**src/rtl/light_pattern_serializer.sv**
```systemverilog
// Serial output stage for the weddinglight pattern generator.
// Accepts one WIDTH-bit pattern word over a valid/ready handshake.
// Shifts the word out to a 74HC595-style driver as ser_data/ser_clk,
// then pulses ser_latch and signals frame_done. All outputs are registered.
module light_pattern_serializer #(
  parameter int WIDTH     = 16,
  parameter int CLK_DIV   = 4,
  parameter bit MSB_FIRST = 1'b1
) (
  input  logic             clk,
  input  logic             rst,
  input  logic [WIDTH-1:0] in_data,
  input  logic             in_valid,
  output logic             in_ready,
  output logic             ser_data,
  output logic             ser_clk,
  output logic             ser_latch,
  output logic             busy,
  output logic             frame_done
);

  localparam int BIT_W = $clog2(WIDTH);
  localparam int DIV_W = (CLK_DIV > 1) ? $clog2(CLK_DIV) : 1;

  typedef enum logic [1:0] {IDLE, SETUP, HIGH, LATCH} state_t;

  state_t             state, state_n;
  logic [DIV_W-1:0]   div_cnt, div_n;
  logic [BIT_W-1:0]   bit_cnt, bit_n;
  logic [WIDTH-1:0]   shadow, shadow_n;
  logic               ready_n, data_n, clk_n, latch_n, busy_n, done_n;
  logic               last_div;

  // Select the bit-th bit to be shifted, honouring the configured bit order.
  function automatic logic pick_bit(input logic [WIDTH-1:0] w, input logic [BIT_W-1:0] b);
    logic [BIT_W-1:0] idx;
    idx = MSB_FIRST ? (BIT_W'(WIDTH - 1) - b) : b;
    return w[idx];
  endfunction

  assign last_div = (div_cnt == DIV_W'(CLK_DIV - 1));

  // Next-state, counter and registered-output decode; outputs follow the state being entered.
  always_comb begin
    state_n  = state;
    div_n    = div_cnt;
    bit_n    = bit_cnt;
    shadow_n = shadow;
    done_n   = 1'b0;
    unique case (state)
      IDLE: begin
        if (in_valid && in_ready) begin
          state_n  = SETUP;
          shadow_n = in_data;
          bit_n    = '0;
          div_n    = '0;
        end
      end
      SETUP: begin
        if (last_div) begin
          div_n   = '0;
          state_n = HIGH;
        end else begin
          div_n = div_cnt + DIV_W'(1);
        end
      end
      HIGH: begin
        if (last_div) begin
          div_n = '0;
          if (bit_cnt == BIT_W'(WIDTH - 1)) begin
            state_n = LATCH;
          end else begin
            bit_n   = bit_cnt + BIT_W'(1);
            state_n = SETUP;
          end
        end else begin
          div_n = div_cnt + DIV_W'(1);
        end
      end
      LATCH: begin
        if (last_div) begin
          div_n   = '0;
          state_n = IDLE;
          done_n  = 1'b1;
        end else begin
          div_n = div_cnt + DIV_W'(1);
        end
      end
      default: state_n = IDLE;
    endcase
    ready_n = (state_n == IDLE);
    busy_n  = (state_n != IDLE);
    clk_n   = (state_n == HIGH);
    latch_n = (state_n == LATCH);
    data_n  = ((state_n == SETUP) || (state_n == HIGH)) ? pick_bit(shadow_n, bit_n) : 1'b0;
  end

  // State, counters, shadow word and output registers; reset aborts any frame silently.
  always_ff @(posedge clk) begin
    if (rst) begin
      state      <= IDLE;
      div_cnt    <= '0;
      bit_cnt    <= '0;
      shadow     <= '0;
      in_ready   <= 1'b1;
      ser_data   <= 1'b0;
      ser_clk    <= 1'b0;
      ser_latch  <= 1'b0;
      busy       <= 1'b0;
      frame_done <= 1'b0;
    end else begin
      state      <= state_n;
      div_cnt    <= div_n;
      bit_cnt    <= bit_n;
      shadow     <= shadow_n;
      in_ready   <= ready_n;
      ser_data   <= data_n;
      ser_clk    <= clk_n;
      ser_latch  <= latch_n;
      busy       <= busy_n;
      frame_done <= done_n;
    end
  end

endmodule

```
**config.mk**
```make
export PLATFORM = asap7
export DESIGN_NAME = light_pattern_serializer
export DESIGN_NICKNAME = d
export VERILOG_FILES = /design/src/rtl/light_pattern_serializer.sv
export SDC_FILE = /design/constraint.sdc
export NUM_CORES = 1
export LEC_CHECK = 0
export BUFFER_PORTS_ARGS = -buffer_cell BUFx2_ASAP7_75t_R
export CAP_MARGIN = 0
export CELL_PAD_IN_SITES_DETAIL_PLACEMENT = 0
export CELL_PAD_IN_SITES_GLOBAL_PLACEMENT = 1
export CORE_UTILIZATION = 41
export CORNER = TC
export CTS_CLUSTER_SIZE = 30
export DETAILED_ROUTE_END_ITERATION = 8
export PLACE_DENSITY = 0.75
export SETUP_SLACK_MARGIN = 50.0
export SKIP_LAST_GASP = 1
export SLEW_MARGIN = 20
export SYNTH_ARGS = -nofsm -noshare
export SYNTH_HDL_FRONTEND = slang
export SYNTH_SLANG_ARGS = --single-unit
```
**constraint.sdc**
```tcl
# times in ps, capacitances in fF
create_clock -name clk -period 260 [get_ports clk]
set_input_delay 52 -clock clk [delete_from_list [all_inputs] [get_ports clk]]
set_output_delay 52 -clock clk [all_outputs]
set_load 2 [all_outputs]
```
==> summary.md, run 1 <==
| Metric | Value |
|---|---|
| Fin Clk Skew | `3.850 ps` |
| Placed inst area | `32.03 sq um` |
| Max transition margin | `81.66%` |
| Violated checks | `negative setup slack` |
| Core Util, Final | `57.39%` |
| Placed Cells | `310` |
| Vias in the first global route | `1835` |
| Worst min path class | `input port to register` |
| Antenna viol nets, final | `0` |
| Seq/Total Area, Yosys | `34.70%` |
| Initial DRC count | `34` |
| GRT Total Usage | `6.810%` |
| # H-tree levels | `2` |
| DRT Pass-1 Iters | `3` |
| Crit path time final | `294.1 ps` |
| Fin worst setup slack | `-34.10 ps` |
| Die footprint | `96.85 sq um` |
| Clk sink count | `30` |
| Crit share post-route | `113.1%` |
| Pwr per Cell Area | `10100 mW/mm^2` |
| Mapped Cells | `194` |
| Final RePlAce weighted congestion | `0.5187` |
| Ys Warns | `1` |
| Die X-Extent | `9.841 microns` |
| Netlist cell types | `41` |
| Post-synth top area cell | `DFFHQNx1` |
| IO buf count | `24` |
| Clk pin slew, worst setup/hold paths | `27 ps` |
| Synthesized cell area | `25.21 sq um` |
| Critical path arrival | `329 ps` |
| Achievable Freq | `3400 MHz` |
| Crit-path max FO | `3` |
| LEAKAGE | `33.42 nW` |
| Stages on worst setup path | `9` |
| Bufs and invs on worst path | `2` |
| Worst IR drop on VDD | `2159 uV` |
| I/O pin total | `25` |
| Placed wire-length estimate | `387.1 microns` |
| Via/cell ratio | `5.842` |
| Max-capacitance violation count | `0` |
| Placeable Area | `58.79 sq um` |
| Die Y | `9.841 microns` |
| Area contributors post-synth | `DFFHQNx1 (35%), NOR2x1 (6.2%), AO21x1 (5.6%)` |
| Root Buffer | `BUFx2` |
| Largest net degree at the start of global routing | `11` |
| Drt drc | `0` |
| CTS tree | `built` |
| Syn_nets | `213` |
| Startpoint Class | `register` |
| Total CTS buffers | `5` |
| Max Slew Vio Count | `0` |
| Worst-case clock buffer depth | `2` |
| Core Rows | `28` |
| Nets | `287` |
| Fraction of layout cells with a size suffix above 1 | `52.81%` |
| Yosys reg bits | `30` |
| Reg2Reg Depth | `9` |
| Req. time, crit path | `295 ps` |
| Design area | `33.74 sq um` |
| Total global routing overflow | `0` |
| CP endpoint kind | `register` |
| DR vias | `1887` |
| Run status | `finished, violations left` |
| Share of the synthesized area in the top cell type | `34.70%` |
| RSZ-0062 raised after global routing | `true` |
| Max stage delay cell, worst path | `DFFHQNx1` |
| Routed WL | `500 microns` |
| Fin cells | `323` |
| Area Growth Syn to Fin | `33.83%` |
| Global-route wire length before repair | `837 microns` |
| Clock Latency Late Sink | `49 ps` |
| Worst-path cell chain | `BUFx3, BUFx6f, NOR3x1, AO31x2, OA31x2, OAI21x1, OA33x2, OA221x2, OAI22x1` |
| Setup TNS | `-34.21 ps` |
| Post-DR wirelength/cell | `1.548 microns` |
| Endpoints failing setup | `3` |
| Critical path type | `register to register` |
| Max incr delay on CP | `65 ps` |
| Crit path max-delay family | `compound AO/OA/AOI/OAI gates` |
| N_diodes | `0` |
| Slew of the pin with the lowest slew margin | `58.70 ps` |
| Starting Density | `42.88%` |
| Worst hold path depth | `2` |
| Final Hold Vio Count | `0` |
| Mean Syn Cell Area | `0.1299 sq um` |
[through the flow]
step                      total power [mW]  setup slack (ps)  hold slack [ps]
after global routing                0.3529            -44.10            22.28
after global placement              0.2659            -38.01            66.09
after detailed placement            0.2663            -43.02            66.85
after floorplan                     0.2361            -37.42            62.62
after CTS                           0.3420            -34.80            22.70
final                               0.3408            -34.10            25.17
[cells by family (layout without fill, tap and decap cells)]
group / after synthesis / in the layout / share of synthesized area (%)
DFF: 30 / 30 / 34.70
and+or+nand+nor: 79 / 80 / 30.48
AOI/OAI and AO/OA: 50 / 50 / 24.75
buffers and inverters: 35 / 107 / 10.06
[layout by cell type (no fill, tap or decap), types with 3 or more instances in the layout]
cell type,Yosys,routed
OR3x2,2,3
OR2x2,6,6
BUFx3,1,43
OA21x2,6,6
NOR3x1,3,3
AO21x1,16,15
NAND2x1,12,6
AND4x1,5,5
AND3x1,10,9
AOI211x1,5,5
OR2x6,1,3
BUFx2,3,29
OA211x2,5,5
BUFx6f,8,10
NOR2x1,18,18
OAI21x1,3,3
DFFHQNx1,30,29
INVx1,20,19
AND2x2,6,5
NAND2x2,1,7
OR3x1,4,4
[state kept, by name (all words and copies together), names as in the netlist]
signal / flops
frame_done: 1
in_ready: 1
shadow: 16
ser_clk: 1
bit_cnt: 4
div_cnt: 2
ser_data: 1
state: 2
ser_latch: 1
busy: 1
[layout make-up]
cell class,instances,area (sq um)
Multi-Input combinational cell,130,14.68
Inverter,23,1.094
Tap cell,56,1.633
Fill cell,344,25.05
Clock buffer,6,0.4811
Timing Repair Buffer,78,7.086
Sequential cell,30,8.763
[synth_stat cells]
| cell type | n |
|---|---|
| INVx2 | 2 |
| OR3x1 | 4 |
| BUFx2 | 3 |
| OAI21x1 | 3 |
| OR4x1 | 1 |
| OAI22x1 | 2 |
| AOI211x1 | 5 |
| AO21x2 | 1 |
| OA31x2 | 1 |
| NAND2x1 | 12 |
| AOI22x1 | 2 |
| OA221x2 | 2 |
| AO31x2 | 1 |
| NOR2x1 | 18 |
| OA22x2 | 1 |
| AND4x1 | 5 |
| AO21x1 | 16 |
| OA33x2 | 2 |
| AND5x1 | 1 |
| AO22x1 | 2 |
| OR2x4 | 2 |
| BUFx3 | 1 |
| OR5x1 | 1 |
| AND4x2 | 1 |
| BUFx6f | 8 |
| DFFHQNx1 | 30 |
| OA21x2 | 6 |
| AND3x2 | 2 |
| OA211x2 | 5 |
| AND3x1 | 10 |
| AND2x2 | 6 |
| NAND2x2 | 1 |
| OR4x2 | 2 |
| INVx3 | 1 |
| AND2x4 | 1 |
| OR2x6 | 1 |
| NOR3x1 | 3 |
| OR2x2 | 6 |
| AOI21x1 | 1 |
| OR3x2 | 2 |
| INVx1 | 20 |
[final timing paths]
| kind | from | slack (ps) | to |
|---|---|---|---|
| worst max register to register | div_cnt[1]$_SDFFE_PP0P_ | -34 | ser_data$_SDFF_PP0_ |
| worst max-delay path | div_cnt[1]$_SDFFE_PP0P_ | -34 | ser_data$_SDFF_PP0_ |
| worst min-delay path | rst | 25 | ser_latch$_SDFF_PP0_ |
| worst min register to register | shadow[2]$_SDFF_PP0_ | 66 | shadow[2]$_SDFF_PP0_ |
[layer usage]
| metal | up-vias | wire [microns] | global-route usage, % |
|---|---|---|---|
| M7 | - | 0 | 0 |
| M6 | 0 | 0 | 0 |
| M5 | 0 | 17 | 2.125 |
| M4 | 14 | 31 | 2.622 |
| M3 | 57 | 239 | 13.10 |
| M2 | 998 | 212 | 15.34 |
| M1 | 818 | - | - |
[where the power goes]
| group | total [mW] | leakage, nW | internal, mW | switching, mW |
|---|---|---|---|---|
| sequential | 0.157 | 6.76 | 0.151 | 0.00586 |
| clock | 0.0694 | 0.477 | 0.0267 | 0.0428 |
| combinational | 0.115 | 26.2 | 0.0651 | 0.0497 |
| total | 0.341 | 33.4 | 0.242 | 0.0983 |
[timing repair]
item	CTS	global route
resized for setup	17	2
pin swaps	14	6
hold buffers	0	0
setup buffers	4	1
endpoints found under the setup margin	28	29
cloned	2	0
Note: power is estimated with default switching activity, not from simulation.
==> inputs of run 2 (changes only) <==
--- a/config.mk
+++ b/config.mk
@@ -7,13 +7,13 @@
 export LEC_CHECK = 0
 export BUFFER_PORTS_ARGS = -buffer_cell BUFx2_ASAP7_75t_R
 export CAP_MARGIN = 0
-export CELL_PAD_IN_SITES_DETAIL_PLACEMENT = 0
-export CELL_PAD_IN_SITES_GLOBAL_PLACEMENT = 1
-export CORE_UTILIZATION = 41
+export CORE_ASPECT_RATIO = 1.75
+export CORE_MARGIN = 2
+export CORE_UTILIZATION = 48
 export CORNER = TC
 export CTS_CLUSTER_SIZE = 30
 export DETAILED_ROUTE_END_ITERATION = 8
-export PLACE_DENSITY = 0.75
+export PLACE_DENSITY = 0.7
 export SETUP_SLACK_MARGIN = 50.0
 export SKIP_LAST_GASP = 1
 export SLEW_MARGIN = 20
==> run 2 against run 1 <==
The flow still finishes with violations (negative setup slack); sequential cell count did not move; combinational power barely moved; register-to-register slack got worse by 7 ps; critical endpoint unchanged; largest cell class unchanged.
==> summary.md, run 2 (synthesized netlist as in run 1, its figures left out) <==
| Metric | Value |
|---|---|
| Run status | `finished, violations left` |
| Violated checks | `negative setup slack` |
| Endpoints failing setup | `4 (+1)` |
| Core Util, Final | `70.03% (+13 points)` |
| Clk pin slew, worst setup/hold paths | `30 ps (+3 ps)` |
| Starting Density | `50.85% (+8.0 points)` |
| Max-capacitance violation count | `0 (unchanged)` |
| Final Hold Vio Count | `0 (unchanged)` |
| Crit path time final | `301.5 ps (+7.354 ps)` |
| Post-CTS Hold Buffers | `0 (unchanged)` |
| Drt drc | `0 (unchanged)` |
| Fin Clk Skew | `4.360 ps (+0.5106 ps)` |
| LEAKAGE | `34.58 nW (+3.5%)` |
| Reg2Reg Depth | `8 (-1)` |
| Worst-case clock buffer depth | `2 (unchanged)` |
| Die footprint | `128.8 sq um (+33%)` |
| Total global routing overflow | `0 (unchanged)` |
| Clock Latency Late Sink | `51 ps (+2 ps)` |
| Total CTS buffers | `5 (unchanged)` |
| Nets | `289 (+0.70%)` |
| CP endpoint kind | `register` |
| GRT busiest layer | `M3` |
| IO buf count | `24 (unchanged)` |
| CTS tree | `built` |
| WHS Endpoint | `bit_cnt[3]$_SDFF_PP0_` |
| N_diodes | `0 (unchanged)` |
| Routed WL | `599 microns (+20%)` |
| I/O pin total | `25 (unchanged)` |
| Pwr per Cell Area | `10310 mW/mm^2 (+2.1%)` |
| Max reg flops | `16 (unchanged)` |
| Worst hold path depth | `2 (unchanged)` |
| Via/cell ratio | `5.923 (+1.4%)` |
| Area Growth Syn to Fin | `37.71%` |
| DRT Pass-1 Iters | `3 (unchanged)` |
| M4 routed WL | `39 microns (+26%)` |
| Root Buffer | `BUFx2` |
| Total Power | `358.1 uW (+5.1%)` |
| Worst min path class | `input port to register` |
| Placed inst area | `32.18 sq um (+0.46%)` |
| Worst Hold Launch | `rst` |
| Critical path type | `register to register` |
| Die Y | `13.59 microns (+38%)` |
| DRT M2 WL | `181 microns (-15%)` |
| M4 usage | `1.559% (-1.1 points)` |
| RSZ-0062 raised after global routing | `true` |
| Fin worst setup slack | `-41.46 ps (-7.354 ps)` |
| Critical path arrival | `340 ps (+10 ps)` |
| Achievable Freq | `3317 MHz (-2.4%)` |
| Crit share post-route | `115.9% (+2.8 points)` |
| Largest net degree at the start of global routing | `11 (unchanged)` |
| Crit-path max FO | `5 (+2)` |
| Req. time, crit path | `298 ps (+3 ps)` |
| Final RePlAce weighted congestion | `0.5290 (+2.0%)` |
| Clk sink count | `30 (unchanged)` |
| DR vias | `2008 (+6.4%)` |
| Reg2Reg Capture Point | `ser_data$_SDFF_PP0_` |
| Antenna viol nets, final | `0 (unchanged)` |
| Die X-Extent | `9.478 microns (-3.7%)` |
| Post-DR wirelength/cell | `1.767 microns (+14%)` |
| Initial DRC count | `34 (unchanged)` |
| Core Rows | `34 (+21%)` |
| Fraction of layout cells with a size suffix above 1 | `55.72% (+2.9 points)` |
| Placed wire-length estimate | `461.3 microns (+19%)` |
| Max transition margin | `85.17% (+3.5 points)` |
| Largest registers | `shadow: 16 flops, bit_cnt: 4 flops` |
| Worst reg2reg startpoint | `div_cnt[0]$_SDFFE_PP0P_` |
| M3 WL | `346 microns (+45%)` |
| # H-tree levels | `2 (unchanged)` |
| Most frequent cells in the layout | `BUFx3 (47), DFFHQNx1 (28), BUFx2 (28)` |
| Most common cell after layout, fill and taps aside | `BUFx3` |
| Vias in the first global route | `1985 (+8.2%)` |
| M2 usage | `9.229% (-6.1 points)` |
| Placeable Area | `49.57 sq um (-16%)` |
| Slew of the pin with the lowest slew margin | `47.46 ps (-11.23 ps)` |
| FF-to-FF setup slack | `-41 ps (-7 ps)` |
| GRT Total Usage | `5.628% (-1.2 points)` |
| GRT M3 Usage | `13.75% (+0.65 points)` |
| Startpoint Class | `register` |
| Biggest register | `shadow` |
| Worst IR drop on VDD | `4418 uV (+100%)` |
| Max Slew Vio Count | `0 (unchanged)` |
| Global-route wire length before repair | `921 microns (+10%)` |
| Design area | `34.72 sq um (+2.9%)` |
## run 2: power by group
part	switching, mW	internal (mW)
combinational	0.0500	0.0625
sequential	0.00607	0.151
clock	0.0485	0.0404
total	0.105	0.253
## run 2: area by class of cell
| type | count | area (sq um) |
|---|---|---|
| inverters | 23 | 1.079 |
| flip-flops and latches | 30 | 8.777 |
| well taps | 68 | 1.983 |
| fillers | 256 | 14.86 |
| clock buffers | 8 | 0.7144 |
| multi-input cells | 129 | 14.80 |
| repair buffers | 81 | 7.363 |
## run 2: timing repair
item | CTS | global route
gates resized for setup | 11 | 8
setup buffers | 9 | 2
setup endpoints to repair | 28 | 28
cloned | 0 | 1
pin swaps | 6 | 9
## run 2: per-stage QoR
stage	hold WS (ps)	setup TNS [ps]	instances	worst slack [ps]
floorplan	62.62	-37.42	194	-37.42
global placement	66.59	-49.92	319	-40.19
detailed placement	66.96	-58.75	319	-43.39
CTS	23.08	-88.77	336	-38.67
global route	20.37	-99.33	339	-46.61
finish	22.82	-84.15	339	-41.46
## run 2: worst max-delay path by stage
stage,startpoint,endpoint,cells after the start
6_report,div_cnt[0]$_SDFFE_PP0P_,ser_data$_SDFF_PP0_,8
3_5_place_dp,in_valid,ser_data$_SDFF_PP0_,9
2_1_floorplan,div_cnt[1]$_SDFFE_PP0P_,ser_data$_SDFF_PP0_,8
3_3_place_gp,in_valid,ser_data$_SDFF_PP0_,9
5_1_grt,div_cnt[0]$_SDFFE_PP0P_,ser_data$_SDFF_PP0_,8
4_1_cts,state[1]$_SDFF_PP0_,ser_data$_SDFF_PP0_,8
## run 2: metal layers
| metal | part of all wire (%) | vias to the layer above |
|---|---|---|
| M5 | 5.2 | 0 |
| M3 | 58 | 90 |
| M7 | 0 | - |
| M2 | 30 | 1073 |
| M1 | - | 821 |
| M4 | 6.5 | 24 |
| M6 | 0 | 0 |
## run 2: worst max-delay path, cell delays in order, from the launching register on
cell,delay (ps)
DFFHQNx1,70
BUFx3,32
NOR2x2,11
AND5x1,38
OA211x2,38
OAI22x1,19
OA33x2,39
OA221x2,28
OAI22x1,14
==> inputs of run 3 (changes only) <==
--- a/config.mk
+++ b/config.mk
@@ -9,11 +9,12 @@
 export CAP_MARGIN = 0
 export CORE_ASPECT_RATIO = 1.75
 export CORE_MARGIN = 2
-export CORE_UTILIZATION = 48
+export CORE_UTILIZATION = 52
 export CORNER = TC
 export CTS_CLUSTER_SIZE = 30
 export DETAILED_ROUTE_END_ITERATION = 8
-export PLACE_DENSITY = 0.7
+export GPL_ROUTABILITY_DRIVEN = 0
+export PLACE_DENSITY = 0.75
 export SETUP_SLACK_MARGIN = 50.0
 export SKIP_LAST_GASP = 1
 export SLEW_MARGIN = 20
==> run 3 against run 2 <==
First-iteration DRC count increased by 71%; count of clock-buffer cells in the layout decreased by 2; fmax increased by 0.95%; routed wire length increased by 1.7%; final cell count unchanged; clock power decreased by 20%; register-to-register slack improved by 3 ps; clock skew decreased by 0.55 ps; global-route usage increased by 0.41 points; critical endpoint unchanged; sequential share of layout area about the same; non-clock buffer count increased by 3; sequential cell count unchanged; the run still ends with negative setup slack unresolved.
==> summary.md, run 3 (synthesized netlist as in run 1, its figures left out) <==
| Metric | Value |
|---|---|
| Post-DR wirelength/cell | `1.796 microns (+1.7%)` |
| Crit-path max FO | `5 (unchanged)` |
| Max transition margin | `83.73% (-1.4 points)` |
| Area Growth Syn to Fin | `37.36%` |
| Critical path type | `register to register` |
| Most frequent cells in the layout | `BUFx3 (53), DFFHQNx1 (29), BUFx2 (29)` |
| Reg2Reg Capture Point | `ser_data$_SDFF_PP0_` |
| Root Buffer | `BUFx2` |
| P_int | `240.4 uW (-5.2%)` |
| Sequential power share | `45.9% (+2.1 points)` |
| Largest net degree at the start of global routing | `12 (+1)` |
| Max stage delay cell, worst path | `DFFHQNx1` |
| Fin worst setup slack | `-38.62 ps (+2.843 ps)` |
| Die X-Extent | `9.263 microns (-2.3%)` |
| CP endpoint kind | `register` |
| WHS Endpoint | `ser_latch$_SDFF_PP0_` |
| I/O pin total | `25 (unchanged)` |
| Via/cell ratio | `6.127 (+3.4%)` |
| LEAKAGE | `34.33 nW (-0.71%)` |
| # H-tree levels | `2 (unchanged)` |
| IO buf count | `24 (unchanged)` |
| Largest registers | `shadow: 16 flops, bit_cnt: 4 flops` |
| Total Power | `342.6 uW (-4.3%)` |
| Core Util, Final | `74.97% (+4.9 points)` |
| Worst hold path depth | `2 (unchanged)` |
| Die Y | `13.21 microns (-2.8%)` |
| RSZ-0062 raised after global routing | `true` |
| Clk pwr share | `20.6% (-4.2 points)` |
| Run status | `finished, violations left` |
| Core Rows | `33 (-2.9%)` |
| Drt drc | `0 (unchanged)` |
| Worst Hold Launch | `rst` |
| DP Worst Slack | `-47.02 ps (-3.636 ps)` |
| Comb power frac | `33.5% (+2.1 points)` |
| DRT Pass-1 Iters | `3 (unchanged)` |
| P_sw | `102.2 uW (-2.3%)` |
| Clock Latency Late Sink | `50 ps (about the same)` |
| Slew of the pin with the lowest slew margin | `52.07 ps (+4.604 ps)` |
| Max Slew Vio Count | `0 (unchanged)` |
| Clk pin slew, worst setup/hold paths | `28 ps (-2 ps)` |
| Crit share post-route | `114.9% (-1.1 points)` |
| Worst IR drop on VDD | `5159 uV (+17%)` |
| Initial DRC count | `58 (+71%)` |
| Worst-path cell chain | `BUFx3, INVx4, AO21x1, OA211x2, OR4x2, OA221x2, OAI22x1` |
| Startpoint Class | `register` |
| Achievable Freq | `3349 MHz (+0.95%)` |
| Net Sw Frac | `29.82% (+0.62 points)` |
| CTS tree | `built` |
| Seq. cell area | `8.763 sq um (-0.17%)` |
| Global-route wire length before repair | `961 microns (+4.3%)` |
| Fraction of layout cells with a size suffix above 1 | `55.68% (about the same)` |
| Worst min path class | `input port to register` |
| Violated checks | `negative setup slack` |
| Endpoints failing setup | `3 (-1)` |
| Max incr delay on CP | `70 ps (about the same)` |
| Die footprint | `122.4 sq um (-5.0%)` |
| FF-to-FF setup slack | `-39 ps (+3 ps)` |
| Max reg flops | `16 (unchanged)` |
| Crit path time final | `298.6 ps (-2.843 ps)` |
| Vias in the first global route | `2089 (+5.2%)` |
| DR vias | `2077 (+3.4%)` |
| Critical path arrival | `335 ps (-5 ps)` |
| Reg2Reg Depth | `7 (-1)` |
| Worst-case clock buffer depth | `2 (unchanged)` |
| Biggest register | `shadow` |
| Routed WL | `609 microns (+1.7%)` |
| Most common cell after layout, fill and taps aside | `BUFx3` |
| Total CTS buffers | `5 (unchanged)` |
| N_diodes | `0 (unchanged)` |
| Pwr per Cell Area | `9895 mW/mm^2 (-4.1%)` |
| Req. time, crit path | `296 ps (-2 ps)` |
| Placeable Area | `46.19 sq um (-6.8%)` |
| Filler Cell Count | `231 (-9.8%)` |
| Worst reg2reg startpoint | `state[1]$_SDFF_PP0_` |
| Max-capacitance violation count | `0 (unchanged)` |
| Antenna viol nets, final | `0 (unchanged)` |
| Nets | `293 (+1.4%)` |
| Starting Density | `54.58% (+3.7 points)` |
| Placed wire-length estimate | `472.6 microns (+2.4%)` |
| Multi-input gate area | `14.93 sq um (+0.89%)` |
| GRT Total Usage | `6.040% (+0.41 points)` |
| Total global routing overflow | `0 (unchanged)` |
| Clk sink count | `30 (unchanged)` |
| Fin Clk Skew | `3.809 ps (-0.5509 ps)` |
| Final Hold Vio Count | `0 (unchanged)` |
-- run 3: cell count changes in the layout (fill, tap and decap cells not counted), moves of 2 or more --
cell,change
BUFx3,+6
BUFx6f,-3
NAND2x1,-2
NAND2x2,+2
BUFx4f,-3
-- run 3: routing by layer --
layer  track usage (%)  wire length, microns
M2               9.075                   176
M5               2.418                    33
M3               15.46                   368
M4               1.637                    30
M6                   0                     0
M7                   0                     0
-- run 3: final cells by class --
cell class	instances	area share [%]
clock buffer	6	1.389
timing repair buffer	84	21.39
multi-input combinational	130	43.12
sequential	30	25.31
tap	66	5.558
inverter	23	3.242
-- run 3: worst max path at each step --
| stage | from | endpoint | slack, ps | depth (start not counted) |
|---|---|---|---|---|
| finish | state[1]$_SDFF_PP0_ | ser_data$_SDFF_PP0_ | -39 | 7 |
| global route | state[1]$_SDFF_PP0_ | ser_data$_SDFF_PP0_ | -45 | 7 |
| detailed placement | state[1]$_SDFF_PP0_ | ser_data$_SDFF_PP0_ | -47 | 9 |
| global placement | bit_cnt[0]$_SDFF_PP0_ | ser_data$_SDFF_PP0_ | -40 | 6 |
| floorplan | div_cnt[1]$_SDFFE_PP0P_ | ser_data$_SDFF_PP0_ | -37 | 8 |
| CTS | state[1]$_SDFF_PP0_ | ser_data$_SDFF_PP0_ | -35 | 7 |
-- run 3: power by group through the flow --
stage | logic [mW] | clock network [mW] | registers, mW
after floorplan | 0.0742 | 0 | 0.162
after global placement | 0.102 | 0 | 0.162
after detailed placement | 0.104 | 0 | 0.163
after CTS | 0.113 | 0.0718 | 0.157
after global routing | 0.119 | 0.0758 | 0.158
final | 0.115 | 0.0707 | 0.157
-- run 3: through the flow --
| step | cell area (sq um) | cells | hold slack, ps | TNS (ps) |
|---|---|---|---|---|
| after global routing | 34.63 | 339 | 19.78 | -83.09 |
| after CTS | 34.39 | 338 | 21.31 | -35.49 |
| after global placement | 32.15 | 318 | 66.82 | -45.18 |
| final | 34.63 | 339 | 21.50 | -46.11 |
| after detailed placement | 32.15 | 318 | 67.48 | -64.06 |
| after floorplan | 25.75 | 194 | 62.62 | -37.42 |
-- run 3: worst max-delay path, delay by kind of cell, from the launching register on --
kind | cells | cell delay [ps]
buffers and inverters | 2 | 39
DFF | 1 | 70
AOI/OAI and AO/OA | 4 | 125
and+or+nand+nor | 1 | 49
-- run 3: what timing repair did --
item,CTS,global route
pin swaps,19,9
gates resized for setup,14,4
setup buffers,12,1
setup endpoints to repair,28,30
gates cloned,2,0
hold buffers,0,0
